The PDK used here is ASAP7 with modified .lib files: the timing, capacitance and power values were changed, while the .lef, .gds and wire RC files are unchanged. All results below are for the modified .lib, and differ from what the original PDK gives.

`config.mk`:
```
export PLATFORM = asap7
export DESIGN_NAME = mem_port_arbiter
export DESIGN_NICKNAME = d
export VERILOG_FILES = /design/src/rtl/mem_port_arbiter.sv
export SDC_FILE = /design/constraint.sdc
export NUM_CORES = 1
export LEC_CHECK = 0
export ABC_CLOCK_PERIOD_IN_PS = 120
export BC_NLDM_LIB_FILES = /design/modified/asap7sc7p5t_AO_RVT_FF_nldm_211120.lib /design/modified/asap7sc7p5t_INVBUF_RVT_FF_nldm_220122.lib /design/modified/asap7sc7p5t_OA_RVT_FF_nldm_211120.lib /design/modified/asap7sc7p5t_SIMPLE_RVT_FF_nldm_211120.lib /design/modified/asap7sc7p5t_SEQ_RVT_FF_nldm_220123.lib
export BUFFER_PORTS_ARGS = -buffer_cell BUFx2_ASAP7_75t_R
export CAP_MARGIN = 15
export CORE_MARGIN = 1
export CORE_UTILIZATION = 34
export CORNER = BC
export CTS_BUF_LIST = BUFx8_ASAP7_75t_R
export CTS_CLUSTER_DIAMETER = 30
export DETAILED_ROUTE_END_ITERATION = 10
export GPL_ROUTABILITY_DRIVEN = 1
export GPL_TIMING_DRIVEN = 0
export PLACE_DENSITY = 0.87
export SLEW_MARGIN = 0
export SYNTH_ARGS = -nofsm -noshare
export SYNTH_HDL_FRONTEND = slang
export SYNTH_SLANG_ARGS = --single-unit
```
`constraint.sdc`:
```
# times in ps, capacitances in fF
create_clock -name clk -period 120 [get_ports clk]
set_input_delay 12 -clock clk [delete_from_list [all_inputs] [get_ports clk]]
set_output_delay 12 -clock clk [all_outputs]
set_load 1 [all_outputs]
```
`src/rtl/mem_port_arbiter.sv`:
```
// Arbitrates the single memory port between instruction fetch and data access.
// One transaction in flight at a time; data wins ties; flushed fetch responses are dropped.
module mem_port_arbiter #(
  parameter int unsigned ADDR_W = 32,
  parameter int unsigned DATA_W = 32
) (
  input  logic                clk,
  input  logic                rst_n,
  input  logic                i_req,
  input  logic [ADDR_W-1:0]   i_addr,
  input  logic                i_flush,
  output logic                i_valid,
  output logic [DATA_W-1:0]   i_rdata,
  input  logic                d_req,
  input  logic                d_we,
  input  logic [ADDR_W-1:0]   d_addr,
  input  logic [DATA_W-1:0]   d_wdata,
  input  logic [DATA_W/8-1:0] d_wstrb,
  output logic                d_valid,
  output logic [DATA_W-1:0]   d_rdata,
  output logic                mem_req,
  output logic                mem_we,
  output logic [ADDR_W-1:0]   mem_addr,
  output logic [DATA_W-1:0]   mem_wdata,
  output logic [DATA_W/8-1:0] mem_wstrb,
  input  logic                mem_gnt,
  input  logic                mem_rvalid,
  input  logic [DATA_W-1:0]   mem_rdata,
  output logic                stall_f,
  output logic                stall_m
);

  typedef enum logic [1:0] {StIdle, StWaitI, StWaitD} state_e;

  state_e state_q, state_d;
  logic   drop_q, drop_d;

  always_ff @(posedge clk or negedge rst_n) begin
    if (!rst_n) begin
      state_q <= StIdle;
      drop_q  <= 1'b0;
    end else begin
      state_q <= state_d;
      drop_q  <= drop_d;
    end
  end

  always_comb begin
    state_d   = state_q;
    drop_d    = drop_q;
    mem_req   = 1'b0;
    mem_we    = 1'b0;
    mem_addr  = '0;
    mem_wdata = '0;
    mem_wstrb = '0;
    i_valid   = 1'b0;
    i_rdata   = '0;
    d_valid   = 1'b0;
    d_rdata   = '0;
    // Every output is held at zero while reset is asserted, regardless of inputs.
    if (rst_n) begin
      unique case (state_q)
        StIdle: begin
          if (d_req) begin
            mem_req   = 1'b1;
            mem_we    = d_we;
            mem_addr  = d_addr;
            mem_wdata = d_wdata;
            mem_wstrb = d_wstrb;
            if (mem_gnt) state_d = StWaitD;
          end else if (i_req && !i_flush) begin
            mem_req  = 1'b1;
            mem_addr = i_addr;
            if (mem_gnt) state_d = StWaitI;
          end
        end
        StWaitI: begin
          if (i_flush) drop_d = 1'b1;
          if (mem_rvalid) begin
            state_d = StIdle;
            drop_d  = 1'b0;
            if (!drop_q && !i_flush) begin
              i_valid = 1'b1;
              i_rdata = mem_rdata;
            end
          end
        end
        StWaitD: begin
          if (mem_rvalid) begin
            state_d = StIdle;
            d_valid = 1'b1;
            d_rdata = mem_rdata;
          end
        end
        default: state_d = StIdle;
      endcase
    end
    stall_f = rst_n & i_req & ~i_valid & ~i_flush;
    stall_m = rst_n & d_req & ~d_valid;
  end

endmodule

```
`asap7_excerpts/config.mk`:
```
# From asap7/config.mk (excerpt)
# A value set with ?= is a default, which the design's own settings replace.
export DONT_USE_CELLS          = *x1p*_ASAP7* *xp*_ASAP7*
export DONT_USE_CELLS          += SDF* ICG*
export PLACE_DENSITY ?= 0.60
export MIN_ROUTING_LAYER       ?= M2
export MIN_CLK_ROUTING_LAYER   ?= M4
export MAX_ROUTING_LAYER       ?= M7
```
`asap7_excerpts/tech.lef`:
```
# From asap7/lef/asap7_tech_1x_201209.lef (excerpt)
LAYER M1
  TYPE ROUTING ;
  DIRECTION VERTICAL ;
  PITCH 0.036 ;
  WIDTH 0.018 ;
END M1
LAYER M2
  TYPE ROUTING ;
  DIRECTION HORIZONTAL ;
  WIDTH 0.018 ;
  PITCH 0.045 0.036 ;
END M2
LAYER M3
  TYPE ROUTING ;
  DIRECTION VERTICAL ;
  PITCH 0.036 ;
  WIDTH 0.018 ;
END M3
LAYER M4
  TYPE ROUTING ;
  DIRECTION HORIZONTAL ;
  PITCH 0.048 ;
  WIDTH 0.024 ;
END M4
LAYER M5
  TYPE ROUTING ;
  DIRECTION VERTICAL ;
  PITCH 0.048 ;
  WIDTH 0.024 ;
END M5
LAYER M6
  TYPE ROUTING ;
  DIRECTION HORIZONTAL ;
  PITCH 0.064 ;
  WIDTH 0.032 ;
END M6
LAYER M7
  TYPE ROUTING ;
  DIRECTION VERTICAL ;
  PITCH 0.064 ;
  WIDTH 0.032 ;
  TYPE ROUTING ;
  DIRECTION VERTICAL ;
END M7
# From asap7/lef/asap7sc7p5t_28_R_1x_220121a.lef (excerpt)
SITE asap7sc7p5t
  CLASS CORE ;
  SIZE 0.054 BY 0.270 ;
END asap7sc7p5t
```
`asap7_excerpts/setRC.tcl`:
```
# From asap7/setRC.tcl (excerpt)
# Resistance in kohm and capacitance in fF, per um of wire. Final timing uses extracted values instead.
set_layer_rc -layer M2 -resistance 4.62311E-02 -capacitance 1.84542E-01
set_layer_rc -layer M3 -resistance 3.63251E-02 -capacitance 1.53955E-01
set_layer_rc -layer M4 -resistance 2.03083E-02 -capacitance 1.89434E-01
set_layer_rc -layer M5 -resistance 1.93005E-02 -capacitance 1.71593E-01
set_layer_rc -layer M6 -resistance 1.18619E-02 -capacitance 1.76146E-01
set_layer_rc -layer M7 -resistance 1.25311E-02 -capacitance 1.47030E-01
set_wire_rc -signal -resistance 3.23151E-02 -capacitance 1.73323E-01
set_wire_rc -clock -resistance 5.13971E-02 -capacitance 1.44549E-01
```
`asap7_excerpts/modified/cells.lib`:
```
/* modified .lib: these are not the original PDK's values */
/* Excerpt of the modified library that the flow read. Cells: for some kinds of gate, the type with
   the most instances after synthesis of run 1. Some cells of the worst setup path after layout of
   run 1 are included. Some of that path's arcs have their delay table, with only the index points
   near the path's slews and loads. The other tables are samples, cut to their first index points.
   Units and nominal conditions, the same in each file, are given once. Everything else is left out.
   */
/* /design/modified/asap7sc7p5t_AO_RVT_FF_nldm_211120.lib (modified) */
library (asap7sc7p5t_AO_RVT_FF_nldm_211120) {
  delay_model : table_lookup;
  capacitive_load_unit (1,ff);
  leakage_power_unit : "1pW";
  time_unit : "1ps";
  voltage_unit : "1V";
  nom_voltage : 0.77;
  lu_table_template (delay_template_7x7_x1) {
    variable_1 : input_net_transition;
    variable_2 : total_output_net_capacitance;
  }
  cell (AO21x1_ASAP7_75t_R) {
    area : 0.08748;
    leakage_power () {
      value : 118.922;
    }
    pin (Y) {
      direction : output;
      function : "(A1 * A2) + (B)";
      timing () {
        related_pin : "A1";
        timing_sense : positive_unate;
        timing_type : combinational;
        cell_rise (delay_template_7x7_x1) {
          index_1 ("5, 10, 20");
          index_2 ("0.72, 1.44, 2.88");
          values ( \
            "10.4597, 12.3893, 15.8454", \
            "11.2044, 13.1372, 16.5888", \
            "12.4375, 14.4056, 17.8939" \
          );
        }
      }
    }
    pin (A1) {
      direction : input;
      capacitance : 0.539407;
    }
    pin (A2) {
      direction : input;
      capacitance : 0.551731;
    }
    pin (B) {
      direction : input;
      capacitance : 0.551983;
    }
  }
}
/* /design/modified/asap7sc7p5t_INVBUF_RVT_FF_nldm_220122.lib (modified) */
library (asap7sc7p5t_INVBUF_RVT_FF_nldm_211120) {
  lu_table_template (delay_template_7x7_x1) {
    variable_1 : input_net_transition;
    variable_2 : total_output_net_capacitance;
  }
  power_lut_template (power_template_7x7_x1) {
    variable_1 : input_transition_time;
    variable_2 : total_output_net_capacitance;
  }
  cell (BUFx12f_ASAP7_75t_R) {
    area : 0.26244;
    pin (Y) {
      direction : output;
      function : "A";
      timing () {
        related_pin : "A";
        timing_sense : positive_unate;
        timing_type : combinational;
        cell_rise (delay_template_7x7_x1) {
          index_1 ("5, 10, 20");
          index_2 ("5.76, 11.52, 23.04");
          values ( \
            "7.0617, 8.17734, 10.1063", \
            "7.97406, 9.08724, 11.0145", \
            "9.46698, 10.593, 12.5284" \
          );
        }
      }
    }
    pin (A) {
      direction : input;
      capacitance : 3.09608;
    }
  }
  cell (BUFx2_ASAP7_75t_R) {
    area : 0.0729;
    leakage_power () {
      value : 133.077;
    }
    pin (Y) {
      direction : output;
      function : "A";
      internal_power () {
        related_pin : "A";
        rise_power (power_template_7x7_x1) {
          index_1 ("5, 10, 20");
          index_2 ("1.44, 2.88");
          values ( \
            "0.189258, 0.197895", \
            "0.183593, 0.191113", \
            "0.178783, 0.184037" \
          );
        }
      }
    }
    pin (A) {
      direction : input;
      capacitance : 0.68668;
    }
  }
  cell (BUFx3_ASAP7_75t_R) {
    area : 0.08748;
    pin (Y) {
      direction : output;
      function : "A";
      timing () {
        related_pin : "A";
        timing_sense : positive_unate;
        timing_type : combinational;
        cell_rise (delay_template_7x7_x1) {
          index_1 ("5, 10, 20");
          index_2 ("1.44, 2.88, 5.76");
          values ( \
            "6.95946, 7.96242, 9.7011", \
            "7.87668, 8.86656, 10.5986", \
            "9.4953, 10.497, 12.2366" \
          );
        }
      }
    }
    pin (A) {
      direction : input;
      capacitance : 0.82528;
    }
  }
  cell (BUFx6f_ASAP7_75t_R) {
    area : 0.1458;
    pin (Y) {
      direction : output;
      function : "A";
      timing () {
        related_pin : "A";
        timing_sense : positive_unate;
        timing_type : combinational;
        cell_rise (delay_template_7x7_x1) {
          index_1 ("10, 20");
          index_2 ("2.88, 5.76");
          values ( \
            "7.65312, 8.66718", \
            "9.17424, 10.2001" \
          );
        }
      }
    }
    pin (A) {
      direction : input;
      capacitance : 1.58646;
    }
  }
  cell (INVx2_ASAP7_75t_R) {
    area : 0.05832;
    leakage_power () {
      value : 67.8417;
    }
    pin (Y) {
      direction : output;
      function : "!A";
      timing () {
        related_pin : "A";
        timing_sense : negative_unate;
        timing_type : combinational;
        cell_rise (delay_template_7x7_x1) {
          index_1 ("5, 10");
          index_2 ("1.44, 2.88");
          values ( \
            "4.45096, 6.21996", \
            "5.71248, 7.76164" \
          );
        }
      }
    }
    pin (A) {
      direction : input;
      capacitance : 1.54493;
    }
  }
}
/* /design/modified/asap7sc7p5t_OA_RVT_FF_nldm_211120.lib (modified) */
library (asap7sc7p5t_OA_RVT_FF_nldm_211120) {
  lu_table_template (delay_template_7x7_x1) {
    variable_1 : input_net_transition;
    variable_2 : total_output_net_capacitance;
  }
  power_lut_template (power_template_7x7_x1) {
    variable_1 : input_transition_time;
    variable_2 : total_output_net_capacitance;
  }
  cell (OA21x2_ASAP7_75t_R) {
    area : 0.10206;
    leakage_power () {
      value : 162.198;
    }
    pin (Y) {
      direction : output;
      function : "(A1 * B) + (A2 * B)";
      timing () {
        related_pin : "A1";
        timing_sense : positive_unate;
        timing_type : combinational;
        cell_rise (delay_template_7x7_x1) {
          index_1 ("5, 10, 20");
          index_2 ("1.44, 2.88");
          values ( \
            "11.6773, 13.5666", \
            "12.7684, 14.6582", \
            "14.8604, 16.7307" \
          );
        }
      }
      internal_power () {
        related_pin : "B";
        when : "(!A1 * A2)";
        rise_power (power_template_7x7_x1) {
          index_1 ("5, 10, 20");
          index_2 ("1.44, 2.88, 5.76");
          values ( \
            "0.283008, 0.296105, 0.3107", \
            "0.275318, 0.287546, 0.302916", \
            "0.269119, 0.277869, 0.283259" \
          );
        }
      }
    }
    pin (A1) {
      direction : input;
      capacitance : 0.537971;
    }
    pin (A2) {
      direction : input;
      capacitance : 0.564186;
    }
    pin (B) {
      direction : input;
      capacitance : 0.553599;
    }
  }
}
/* /design/modified/asap7sc7p5t_SIMPLE_RVT_FF_nldm_211120.lib (modified) */
library (asap7sc7p5t_SIMPLE_RVT_FF_nldm_250407) {
  lu_table_template (delay_template_7x7) {
    variable_1 : input_net_transition;
    variable_2 : total_output_net_capacitance;
  }
  power_lut_template (power_template_7x7) {
    variable_1 : input_transition_time;
    variable_2 : total_output_net_capacitance;
  }
  cell (AND2x2_ASAP7_75t_R) {
    area : 0.08748;
    cell_leakage_power : 144.395;
    leakage_power () {
      value : 144.395;
    }
    pin (Y) {
      direction : output;
      function : "(A * B)";
      timing () {
        related_pin : "B";
        timing_sense : positive_unate;
        timing_type : combinational;
        cell_rise (delay_template_7x7) {
          index_1 ("5, 10");
          index_2 ("1.44, 2.88");
          values ( \
            "7.71288, 9.04392", \
            "8.48392, 9.80919" \
          );
        }
      }
      internal_power () {
        related_pin : "B";
        rise_power (power_template_7x7) {
          index_1 ("5, 10");
          index_2 ("1.44, 2.88, 5.76");
          values ( \
            "0.756491, 0.781753, 0.806068", \
            "0.745052, 0.767133, 0.793908" \
          );
        }
      }
    }
    pin (A) {
      direction : input;
      capacitance : 0.582493;
    }
    pin (B) {
      direction : input;
      capacitance : 0.594321;
    }
  }
  cell (AND2x4_ASAP7_75t_R) {
    area : 0.1458;
    pin (Y) {
      direction : output;
      function : "(A * B)";
      timing () {
        related_pin : "B";
        timing_sense : positive_unate;
        timing_type : combinational;
        cell_rise (delay_template_7x7) {
          index_1 ("5, 10");
          index_2 ("2.88, 5.76");
          values ( \
            "7.44608, 8.76896", \
            "8.21834, 9.53915" \
          );
        }
      }
    }
    pin (A) {
      direction : input;
      capacitance : 1.16214;
    }
    pin (B) {
      direction : input;
      capacitance : 1.11992;
    }
  }
  cell (AND3x4_ASAP7_75t_R) {
    area : 0.20412;
    pin (Y) {
      direction : output;
      function : "(A * B * C)";
      timing () {
        related_pin : "A";
        timing_sense : positive_unate;
        timing_type : combinational;
        cell_rise (delay_template_7x7) {
          index_1 ("5, 10, 20");
          index_2 ("2.88, 5.76");
          values ( \
            "10.0204, 11.5852", \
            "10.7463, 12.3104", \
            "12.2133, 13.771" \
          );
        }
      }
    }
    pin (A) {
      direction : input;
      capacitance : 1.11782;
    }
    pin (B) {
      direction : input;
      capacitance : 1.07193;
    }
    pin (C) {
      direction : input;
      capacitance : 1.10848;
    }
  }
  cell (NOR3x1_ASAP7_75t_R) {
    area : 0.16038;
    cell_leakage_power : 52.8505;
    leakage_power () {
      value : 52.8505;
    }
    pin (Y) {
      direction : output;
      function : "(!A * !B * !C)";
      timing () {
        related_pin : "A";
        timing_sense : negative_unate;
        timing_type : combinational;
        cell_rise (delay_template_7x7) {
          index_1 ("5, 10");
          index_2 ("0.72, 1.44, 2.88");
          values ( \
            "3.6675, 4.79588, 6.96517", \
            "4.41236, 5.55587, 7.73125" \
          );
        }
      }
    }
    pin (A) {
      direction : input;
      capacitance : 1.19124;
    }
    pin (B) {
      direction : input;
      capacitance : 1.15909;
    }
    pin (C) {
      direction : input;
      capacitance : 1.12648;
    }
  }
  cell (OR4x1_ASAP7_75t_R) {
    area : 0.10206;
    cell_leakage_power : 105.167;
    leakage_power () {
      value : 105.167;
    }
    pin (Y) {
      direction : output;
      function : "(A) + (B) + (C) + (D)";
      timing () {
        related_pin : "A";
        timing_sense : positive_unate;
        timing_type : combinational;
        cell_rise (delay_template_7x7) {
          index_1 ("5, 10, 20");
          index_2 ("0.72, 1.44, 2.88");
          values ( \
            "6.44422, 7.77478, 10.2701", \
            "7.36499, 8.69715, 11.1998", \
            "8.63424, 9.99296, 12.5169" \
          );
        }
      }
    }
    pin (A) {
      direction : input;
      capacitance : 0.735762;
    }
    pin (B) {
      direction : input;
      capacitance : 0.687282;
    }
    pin (C) {
      direction : input;
      capacitance : 0.685814;
    }
    pin (D) {
      direction : input;
      capacitance : 0.706096;
    }
  }
  cell (TIEHIx1_ASAP7_75t_R) {
    area : 0.04374;
    cell_leakage_power : 1.26268;
    leakage_power () {
      value : 1.26268;
    }
    pin (H) {
      direction : output;
      function : "1";
    }
  }
}
/* /design/modified/asap7sc7p5t_SEQ_RVT_FF_nldm_220123.lib (modified) */
library (asap7sc7p5t_SEQ_RVT_FF_nldm_220123) {
  lu_table_template (delay_template_7x7) {
    variable_1 : input_net_transition;
    variable_2 : total_output_net_capacitance;
  }
  cell (DFFASRHQNx1_ASAP7_75t_R) {
    area : 0.37908;
    leakage_power () {
      value : 184.951;
    }
    pin (QN) {
      direction : output;
      function : "IQN";
      timing () {
        related_pin : "CLK";
        timing_sense : non_unate;
        timing_type : rising_edge;
        cell_rise (delay_template_7x7) {
          index_1 ("5, 10");
          index_2 ("1.44, 2.88, 5.76");
          values ( \
            "29.9521, 34.266, 41.4277", \
            "31.0807, 35.3967, 42.557" \
          );
        }
      }
    }
    pin (CLK) {
      direction : input;
      capacitance : 0.412585;
    }
    pin (D) {
      direction : input;
      capacitance : 0.511212;
    }
    pin (RESETN) {
      direction : input;
      capacitance : 0.658385;
    }
    pin (SETN) {
      direction : input;
      capacitance : 0.954857;
    }
    ff (IQN,IQNN) {
      clear : "!SETN";
      clocked_on : "CLK";
      next_state : "!D";
      preset : "!RESETN";
    }
  }
}
```
Results with the modified .lib:
* The excerpt's cells in the synthesized netlist of run 1
** Cells by type
- AND2x2 :: count 134, area 11.722 µm²
- OA21x2 :: count 32, area 3.266 µm²
- BUFx2 :: count 19, area 1.385 µm²
- BUFx6f :: count 7, area 1.021 µm²
- AO21x1 :: count 4, area 0.350 µm²
- DFFASRHQNx1 :: count 3, area 1.137 µm²
- BUFx3 :: count 3, area 0.262 µm²
- INVx2 :: count 3, area 0.175 µm²
- AND2x4 :: count 2, area 0.292 µm²
- OR4x1 :: count 2, area 0.204 µm²
- NOR3x1 :: count 1, area 0.160 µm²
- TIEHIx1 :: count 1, area 0.044 µm²
- other types (9) :: count 48, area 5.409 µm²
- all cells :: count 259, area 25.428 µm²

* Slew, load and delay along the final worst setup path of run 1
With extracted wires. A load is pins plus wire; the timer also models wire resistance, so a delay can differ from the table's value at that load.
** Start of the path
- Kind :: flip-flop to output port
- Launch clock arrival :: 18.1 ps
** Arc by arc
- DFFASRHQNx1 :: timing arc CLK -> QN, transitions rise -> rise, wire delay to the input 0.0 ps, input transition 3.8 ps, load 2.33 fF, arc delay 32.3 ps, arrival at the output 50.4 ps
- BUFx3 :: timing arc A -> Y, transitions rise -> rise, wire delay to the input 0.3 ps, input transition 18.0 ps, load 4.53 fF, arc delay 11.0 ps, arrival at the output 61.6 ps
- AND2x4 :: timing arc B -> Y, transitions rise -> rise, wire delay to the input 0.4 ps, input transition 7.8 ps, load 2.59 fF, arc delay 7.7 ps, arrival at the output 69.7 ps
- AND3x4 :: timing arc A -> Y, transitions rise -> rise, wire delay to the input 0.2 ps, input transition 4.2 ps, load 4.48 fF, arc delay 10.5 ps, arrival at the output 80.4 ps
- BUFx12f :: timing arc A -> Y, transitions rise -> rise, wire delay to the input 0.7 ps, input transition 7.6 ps, load 14.39 fF, arc delay 8.0 ps, arrival at the output 89.1 ps
- BUFx6f :: timing arc A -> Y, transitions rise -> rise, wire delay to the input 2.5 ps, input transition 10.9 ps, load 5.44 fF, arc delay 8.4 ps, arrival at the output 99.9 ps
- AND2x2 :: timing arc B -> Y, transitions rise -> rise, wire delay to the input 0.9 ps, input transition 6.3 ps, load 1.13 fF, arc delay 7.6 ps, arrival at the output 108.4 ps
- BUFx3 :: timing arc A -> Y, transitions rise -> rise, wire delay to the input 0.1 ps, input transition 4.0 ps, load 1.18 fF, arc delay 6.6 ps, arrival at the output 115.2 ps
** End of the path
- Data arrival time :: 115.3 ps
- Data required time :: 108.0 ps
- Path slack :: -7.3 ps

Results with the modified .lib:
==> results of run 1 <==
==> synthesized netlist by cell type (2+ instances only) <==
| cell | n |
|---|---|
| AND2x2 | 134 |
| AND5x1 | 32 |
| OA21x2 | 32 |
| BUFx2 | 19 |
| BUFx6f | 7 |
| AND3x1 | 5 |
| AO21x1 | 4 |
| AND4x1 | 3 |
| BUFx3 | 3 |
| DFFASRHQNx1 | 3 |
| INVx1 | 3 |
| INVx2 | 3 |
| AND2x4 | 2 |
| OR4x1 | 2 |
==> power by group <==
part           switching [W]  internal (W)
logic               0.000451      0.000623
registers          0.0000133     0.0000508
clock network      0.0000257     0.0000965
==> how the worst min path moves through the flow <==
stage / end / cells after the start / start
finish: state_q[0] / 3 / rst_n
detailed placement: drop_q / 1 / rst_n
global route: state_q[0] / 3 / rst_n
CTS: state_q[0] / 3 / rst_n
global placement: drop_q / 1 / rst_n
floorplan: drop_q / 0 / rst_n
==> worst max-delay path: stages, from the launching register on <==
cell and delay, ps:
DFFASRHQNx1 32, BUFx3 11, AND2x4 8, AND3x4 10
BUFx12f 8, BUFx6f 8, AND2x2 8, BUFx3 7
==> final cells by class <==
cell class	count	area [um2]	area share [%]
inverters	7	0.394	0.623
multi-input cells	220	28.8	45.6
clock buffers	3	0.525	0.831
well taps	62	1.81	2.86
plain buffers	29	3.53	5.58
tie cells	3	0.131	0.208
clock inverters	1	0.0437	0.0692
flip-flops and latches	3	1.14	1.80
repair buffers	304	26.8	42.4
==> flip-flops by register name, summed over array words and instances (netlist names) <==
name,cells
state_q,2
drop_q,1
==> layer usage <==
| metal | GRT usage (%) | part of all wire, % |
|---|---|---|
| M7 | 0 | 0 |
| M6 | 0 | 0 |
| M5 | 5.40 | 7.0 |
| M4 | 9.05 | 17 |
| M3 | 33.9 | 49 |
| M2 | 26.5 | 28 |
==> stage by stage <==
step | TNS (ps) | setup slack, ps
floorplan | 0 | 14.0
global placement | 0 | 1.47
detailed placement | 0 | 0.782
CTS | -113 | -2.85
global route | -843 | -9.65
finish | -557 | -7.27
==> timing repair <==
action	in CTS	in global routing
endpoints found under the setup margin	136	126
hold buffers	2	0
gates resized for setup	178	100
setup buffers	11	3
pin swaps	62	5
cloned	7	5
endpoints found under the hold margin	3	0
==> cells by family (layout without fill, tap and decap cells) <==
| logic type | after synthesis | after routing |
|---|---|---|
| and+or+nand+nor | 181 | 182 |
| AOI/OAI and AO/OA | 38 | 38 |
| buffers and inverters | 36 | 344 |
| DFF | 3 | 3 |
| other | 1 | 3 |
==> results.yml, run 1 <==
status:
  status: "finished with violations"
  failed_checks: "setup timing"
route:
  final_antenna_net_count: 0
  wl_m3_um: 861
  routed_wl_mm: 1.77
  wl_per_cell_um: 2.80
  vias_per_cell: 6.71
  num_vias: 4243
  m2_length_um: 489
  route.detailed.drc: 0
  first_iter_violations: 54
  dr_wl_m4_um: 296
  dr.pass1.iters: 4
job:
  cap_viol_max_count: 0
critical_path:
  reg2regPathDepth: 5
  r2r_start: "state_q[0]"
  crit_path_max_fanout: 6
  arrival_ps: 115
  reg2reg_slack_ps: 28
  startpoint: "state_q[1]"
  endpoint_kind: "output pin"
  endpoint: "mem_wdata[30]"
  startpoint_type: "flip-flop"
  crit_required_ps: 108
  worstSetupPathType: "reg2out"
  rr_endpoint: "state_q[0]"
logic_synthesis:
  synth_area_leader_cell: "AND2x2"
  ys_warn_count: 1
  synth_comb_area_leader: "simple AND/OR/NAND/NOR gates"
  synthXorXnorAreaFrac_pct: 0
  synth_top_area_share_pct: 46.1
  synth_compound_area_share_pct: 15.6
  ys_types: 21
  ys_seq_area_share_pct: 4.47
  ys_ff_latch: 3
  syn_avg_cell_area_um2: 0.0982
  synthAdderAreaFrac_pct: 0
  synthTopCellsByArea: "AND2x2 (46%), AND5x1 (15%), OA21x2 (13%)"
  synth-main-ff-cell: "DFFASRHQNx1"
  syn_area_um2: 25.4
  synthArstFlopShare_pct: 100
  synthSimpleGateAreaFrac_pct: 67.8
  post_synth_inst_count: 259
floorplan:
  start_util_pct: 35.4
  die_area_um2: 113
  die_h_um: 10.6
  fp.dieW_um: 10.6
  num_rows: 31
  core-area_um2: 71.9
  ios: 278
timing:
  fin_crit_sh_pct: 106
  tightestPinTransition_ps: 27.9
  hold_viol: 0
  relSlewSlack_pct: 91.3
  rsz0062_at_grt: "true"
  finalClockSkew_ps: 0.253
  finalCriticalPeriod_ps: 127
  max_freq_mhz: 7860
  fin_ws_ps: -7.27
  setup_viol: 128
  hold_slack_ps: 4.35
  drv_slew: 0
final_layout:
  final_cells: 632
  antenna_cells: 0
  drive_above_1_share_pct: 95.4
  layout_commonest_cell: "BUFx2"
  utilization_pct: 87.9
  mostFrequentLayoutCells: "BUFx2 (175), AND2x2 (102), BUFx3 (99)"
  final_nets: 711
  area.growth.synth_to_final_pct: 149
  fillCellCount: 258
  postLayoutCellArea_um2: 63.2
global_routing:
  grt_pass1_wl_mm: 2.18
  grtUsageTotal_pct: 15.5
  overflow: 0
  grt_pass1_vias: 4035
  grt_max_degree: 11
cts:
  cts_tree: "built"
  htreeDepth: 1
  cts_made_buffers: 3
  clockBufferDepth: 2
  cts_root_buf: "BUFx8"
  path_clk_slew_ps: 4
  clk_latency_ps: 18
  cts.sinks: 3
place:
  dp.cells: 600
  portBuffers: 277
  gp_congestion: 0.567
  detailed_place_hpwl_mm: 1.08
  placed_area_um2: 47.5
power_and_ir_drop:
  powerDensity_nw_per_um2: 19900
  p_leak_nw: 79.6
  irDropWorstVdd_v: 0.00897
  fin_total_pwr_w: 0.00126
min_path:
  hold_class: "in2async"
(Power assumes the default switching activity.)
==> inputs of run 2 (changes only) <==
Settings changed: BUFFER_PORTS_ARGS -buffer_cell BUFx2_ASAP7_75t_R to unset, CORE_MARGIN 1 to unset, CORE_UTILIZATION 34 to 37, DONT_BUFFER_PORTS set to 1, PLACE_DENSITY 0.87 to 0.57.
Results with the modified .lib:
==> run 2 against run 1 <==
  * The flow now finishes without violations
  * Critical endpoint is now mem_addr[14]
  * Register-to-register slack improved by 3 ps
  * Cell count fell by 47%
  * First-iteration DRC count fell by 11%
  * Clock power barely moved
  * Sequential power fell by 3.7%
  * Clock skew barely moved
==> results.yml, run 2 (synthesis gave the netlist of run 1 again) <==
final_layout:
  max_flop_register: "state_q"
  drive_above_1_share_pct: 79.6
  utilization_pct: 43.6
  largest_register_ffs: 2
  mostFrequentLayoutCells: "AND2x2 (134), AND5x1 (32), OA21x2 (32)"
  final_nets: 416
  antenna_cells: 0
  fillCellCount: 350
  top_regs: "state_q: 2 flops, drop_q: 1 flops"
  layout_commonest_cell: "AND2x2"
  postLayoutCellArea_um2: 29.1
  area.growth.synth_to_final_pct: 14.6
critical_path:
  startpoint: "state_q[0]"
  worstSetupPathType: "reg2out"
  crit_path_max_fanout: 10
  startpoint_type: "flip-flop"
  crit_required_ps: 108
  r2r_start: "state_q[0]"
  arrival_ps: 107
  endpoint_kind: "output pin"
cts:
  cts_root_buf: "BUFx8"
  path_clk_slew_ps: 4
  cts.sinks: 3
  clockBufferDepth: 2
  cts_made_buffers: 3
  htreeDepth: 1
  cts_tree: "built"
  clk_latency_ps: 18
power_and_ir_drop:
  p_leak_nw: 34.5
  irDropWorstVdd_v: 0.00601
  fin_total_pwr_w: 0.000744
  powerDensity_nw_per_um2: 25500
place:
  gp_congestion: 0.587
  detailed_place_hpwl_um: 799
  portBuffers: 0
  placed_area_um2: 27.3
route:
  wl_per_cell_um: 2.79
  vias_per_cell: 7.63
  final_antenna_net_count: 0
  route.detailed.drc: 0
  first_iter_violations: 48
  routed_wl_um: 934
  dr.pass1.iters: 3
  num_vias: 2556
timing:
  drv_slew: 0
  rsz0062_at_grt: "true"
  fin_crit_sh_pct: 98.8
  finalClockSkew_ps: 0.274
  max_freq_mhz: 8430
  hold_slack_ps: 0.903
  finalCriticalPeriod_ps: 119
  setup_viol: 0
  relSlewSlack_pct: 92.8
  setup_tns_ps: 0
  tightestPinTransition_ps: 22.9
  hold_viol: 0
global_routing:
  grtUsageTotal_pct: 9.80
  grt_pass1_wl_mm: 1.33
  grt_pass1_vias: 2483
  grt_max_degree: 11
  overflow: 0
floorplan:
  die_area_um2: 106
  start_util_pct: 38.0
  num_rows: 30
  core-area_um2: 66.9
  fp.dieW_um: 10.3
  die_h_um: 10.3
  ios: 278
status:
  status: "complete, no violations"
min_path:
  hold_class: "in2reg"
  worstHoldStart: "d_req"
job:
  cap_viol_max_count: 0
## run 2: cell types whose count changed in the layout (fill, tap and decap cells not counted)
cell,before,now
BUFx2,175,15
BUFx3,99,11
BUFx6f,55,9
AND2x4,35,2
AND2x2,102,134
AND5x1,2,32
AND5x2,31,1
BUFx12f,3,0
BUFx4f,1,4
AND3x2,0,2
AND3x4,3,1
INVx2,2,3
INVx3,2,1
## run 2: path summary, 6_finish.rpt
kind	depth (start not counted)	slack, ps	end
max reg2reg	5	30	drop_q
max	5	1	mem_addr[14]
min in group asynchronous	3	0.9	state_q[0]
min reg2reg	1	33	drop_q
min	2	0.9	state_q[1]
max in group asynchronous	3	111	drop_q
## run 2: power by group
part	switching, W	internal, W	leakage (nW)	total, W
registers	0.0000109	0.0000508	0.327	0.0000617
clock network	0.0000264	0.0000964	0.716	0.000123
logic	0.000248	0.000311	33.4	0.000559
## run 2: final cells by class
| type | count | area, um2 | area share, % |
|---|---|---|---|
| buffer | 28 | 2.74 | 9.40 |
| multi-input combinational | 219 | 21.3 | 73.2 |
| clock buffer | 3 | 0.525 | 1.80 |
| tap | 60 | 1.75 | 6.00 |
| timing repair buffer | 11 | 1.09 | 3.75 |
| tie | 3 | 0.131 | 0.450 |
| inverter | 7 | 0.379 | 1.30 |
| clock inverter | 1 | 0.0437 | 0.150 |
| sequential | 3 | 1.14 | 3.90 |
## run 2: metrics by stage
stage               setup WS, ps  instances
finish                      1.42        335
floorplan                   14.0        261
global placement            6.95        321
detailed placement          6.19        321
CTS                        -2.45        331
global route              -0.773        335
## run 2: repair_timing
action	in CTS	in global routing
cloned	0	3
endpoints found under the hold margin	3	0
resized for setup	3	18
setup buffers	3	2
endpoints found under the setup margin	129	112
pin swaps	0	17
hold buffers	3	0
## run 2: critical path: stages (launching register included)
cell and delay, ps:
DFFASRHQNx1 30, BUFx6f 9, AND2x4 10, BUFx6f 9
AND5x1 16, OA21x2 12
## run 2: per-layer routing
layer	vias up	track usage (%)	wire [um]
M1	922	-	-
M2	1150	17.8	294
M3	351	15.8	352
M4	133	8.08	165
M5	0	7.52	121
M6	0	0	0
M7	-	0	0
==> inputs of run 3 (changes only) <==
Settings changed: ABC_CLOCK_PERIOD_IN_PS 120 to 110.
Clock period 120 ps to 110 ps, I/O delays scaled along.
Results with the modified .lib:
==> run 3 against run 2 <==
  * The flow now finishes with violations (setup timing)
  * Sequential power is 9.1% higher
  * Non-clock buffer count is 10 higher
  * Worst hold slack worse by 0.83 ps
  * Core utilization is 3.8 points higher
  * Die area stayed put
  * Clock power is 9% higher
  * Critical path type unchanged
  * Critical endpoint is now mem_addr[13]
==> results.yml, run 3 (synthesis gave the netlist of run 1 again) <==
final_layout:
  final_cells: 347
  largest_register_ffs: 2
  mostFrequentLayoutCells: "AND2x2 (135), OA21x2 (32), AND5x1 (27)"
  drive_above_1_share_pct: 82.2
  max_flop_register: "state_q"
  area.growth.synth_to_final_pct: 24.6
  antenna_cells: 0
  top_regs: "state_q: 2 flops, drop_q: 1 flops"
  layout_commonest_cell: "AND2x2"
  final_nets: 428
timing:
  relSlewSlack_pct: 92.9
  drv_slew: 0
  tightestPinTransition_ps: 22.8
  finalClockSkew_ps: 0.189
  finalCriticalPeriod_ps: 118
  setup_viol: 121
  rsz0062_at_grt: "true"
  fin_crit_sh_pct: 108
  fin_ws_ps: -8.25
  max_freq_mhz: 8460
  hold_viol: 0
floorplan:
  die_h_um: 10.3
  core-area_um2: 66.9
  fp.dieW_um: 10.3
  start_util_pct: 38.0
  num_rows: 30
  die_area_um2: 106
  ios: 278
cts:
  cts_made_buffers: 3
  clockBufferDepth: 2
  cts_tree: "built"
  cts.sinks: 3
  htreeDepth: 1
  path_clk_slew_ps: 4
  cts_root_buf: "BUFx8"
  clk_latency_ps: 18
min_path:
  hold_class: "in2async"
route:
  dr.pass1.iters: 3
  wl_per_cell_um: 2.83
  route.detailed.drc: 0
  first_iter_violations: 50
  num_vias: 2672
  vias_per_cell: 7.70
  routed_wl_um: 982
  final_antenna_net_count: 0
critical_path:
  rr_endpoint: "state_q[1]"
  crit_path_max_incr_delay_ps: 30
  r2r_start: "state_q[0]"
  worstSetupPathType: "reg2out"
  crit_chain: "BUFx6f -> AND2x4 -> BUFx3 -> AND5x1 -> OA21x2"
  crit_required_ps: 99
  reg2regPathDepth: 5
  endpoint_kind: "output pin"
  startpoint: "state_q[0]"
  reg2reg_slack_ps: 21
  crit_path_max_fanout: 7
  startpoint_type: "flip-flop"
  arrival_ps: 107
  cpMaxStageDelayCell: "DFFASRHQNx1"
power_and_ir_drop:
  p_clk_share_pct: 15.2
  powerDensity_nw_per_um2: 27700
  p_switching_w: 0.000339
  sequentialPowerShare_pct: 7.7
  fin_total_pwr_w: 0.000878
  irDropWorstVdd_v: 0.00620
  p_sw_share_pct: 38.7
  comb_power_share_pct: 77.1
  p_int_w: 0.000538
  p_leak_nw: 37.6
global_routing:
  use_m4_pct: 7.97
  grtUsageTotal_pct: 9.76
  grt_max_degree: 11
  overflow: 0
  use_m3_pct: 15.3
  top_usage_layer: "M2"
  grt_pass1_wl_mm: 1.32
  m2_usage_pct: 18.1
  grt_pass1_vias: 2473
job:
  cap_viol_max_count: 0
place:
  dp.cells: 321
  portBuffers: 0
  detailed_place_hpwl_um: 799
  gp_congestion: 0.587
  dp_slack_ps: -2.81
status:
  status: "finished with violations"
  failed_checks: "setup timing"
## run 3: cell count changes in the layout (fill, tap and decap cells not counted), sizes merged
cell  before  now
BUF       42   52
AND2     136  137
AND3       5    6
## run 3: what timing repair did
action	CTS	global route
hold buffers	3	3
pin swaps	2	2
endpoints found under the setup margin	137	128
endpoints found under the hold margin	5	3
resized for setup	16	32
gates cloned	0	10
setup buffers	3	4
## run 3: worst max path at each step
| stage | end | slack, ps | cells after the start |
|---|---|---|---|
| 6_report | mem_addr[13] | -8 | 5 |
| 5_1_grt | mem_addr[21] | -9 | 5 |
| 4_1_cts | mem_wdata[27] | -9 | 6 |
| 3_5_place_dp | d_rdata[10] | -3 | 4 |
| 3_3_place_gp | d_rdata[10] | -2 | 4 |
| 2_1_floorplan | i_rdata[10] | 5 | 4 |
## run 3: area by class of cell
| type | instances | area, um2 |
|---|---|---|
| repair buffers | 21 | 2.07 |
| well taps | 60 | 1.75 |
| clock inverters | 1 | 0.0437 |
| fillers | 359 | 35.2 |
| clock buffers | 3 | 0.525 |
| multi-input cells | 221 | 22.6 |
| flip-flops and latches | 3 | 1.14 |
| plain buffers | 28 | 3.03 |
| inverters | 7 | 0.379 |
| tie cells | 3 | 0.131 |
## run 3: power groups by stage
| stage | clock (W) | combinational, W | sequential [W] |
|---|---|---|---|
| 5_1_grt | 0.000138 | 0.000698 | 0.0000678 |
| 3_3_place_gp | 0 | 0.000545 | 0.0000848 |
| 4_1_cts | 0.000134 | 0.000597 | 0.0000673 |
| 3_5_place_dp | 0 | 0.000547 | 0.0000846 |
| 6_report | 0.000134 | 0.000677 | 0.0000673 |
| 2_1_floorplan | 0 | 0.000502 | 0.0000813 |
## run 3: critical path: cells and delay by family (launching register included)
family / cells / cell delay, ps
AO/OA/AOI/OAI: 1 / 12
buffers and inverters: 2 / 19
flip-flops: 1 / 30
AND/OR/NAND/NOR: 2 / 25
## run 3: metrics by stage
stage	util (%)	hold WS [ps]	setup TNS (ps)	instance area [um2]
2_1_floorplan	-	-1.51	0	25.5
3_3_place_gp	40.7	-1.29	-75.6	27.3
3_5_place_dp	40.7	-1.30	-95.4	27.3
4_1_cts	43.0	-20.9	-736	28.8
5_1_grt	47.3	0.0144	-731	31.7
6_report	47.3	0.0755	-450	31.7
## run 3: metal layers
metal	share of wire, %	up-vias	wire, um
M1	-	949	-
M2	33	1230	322
M3	38	358	374
M4	17	135	164
M5	12	0	120
M6	0	0	0
M7	0	-	0
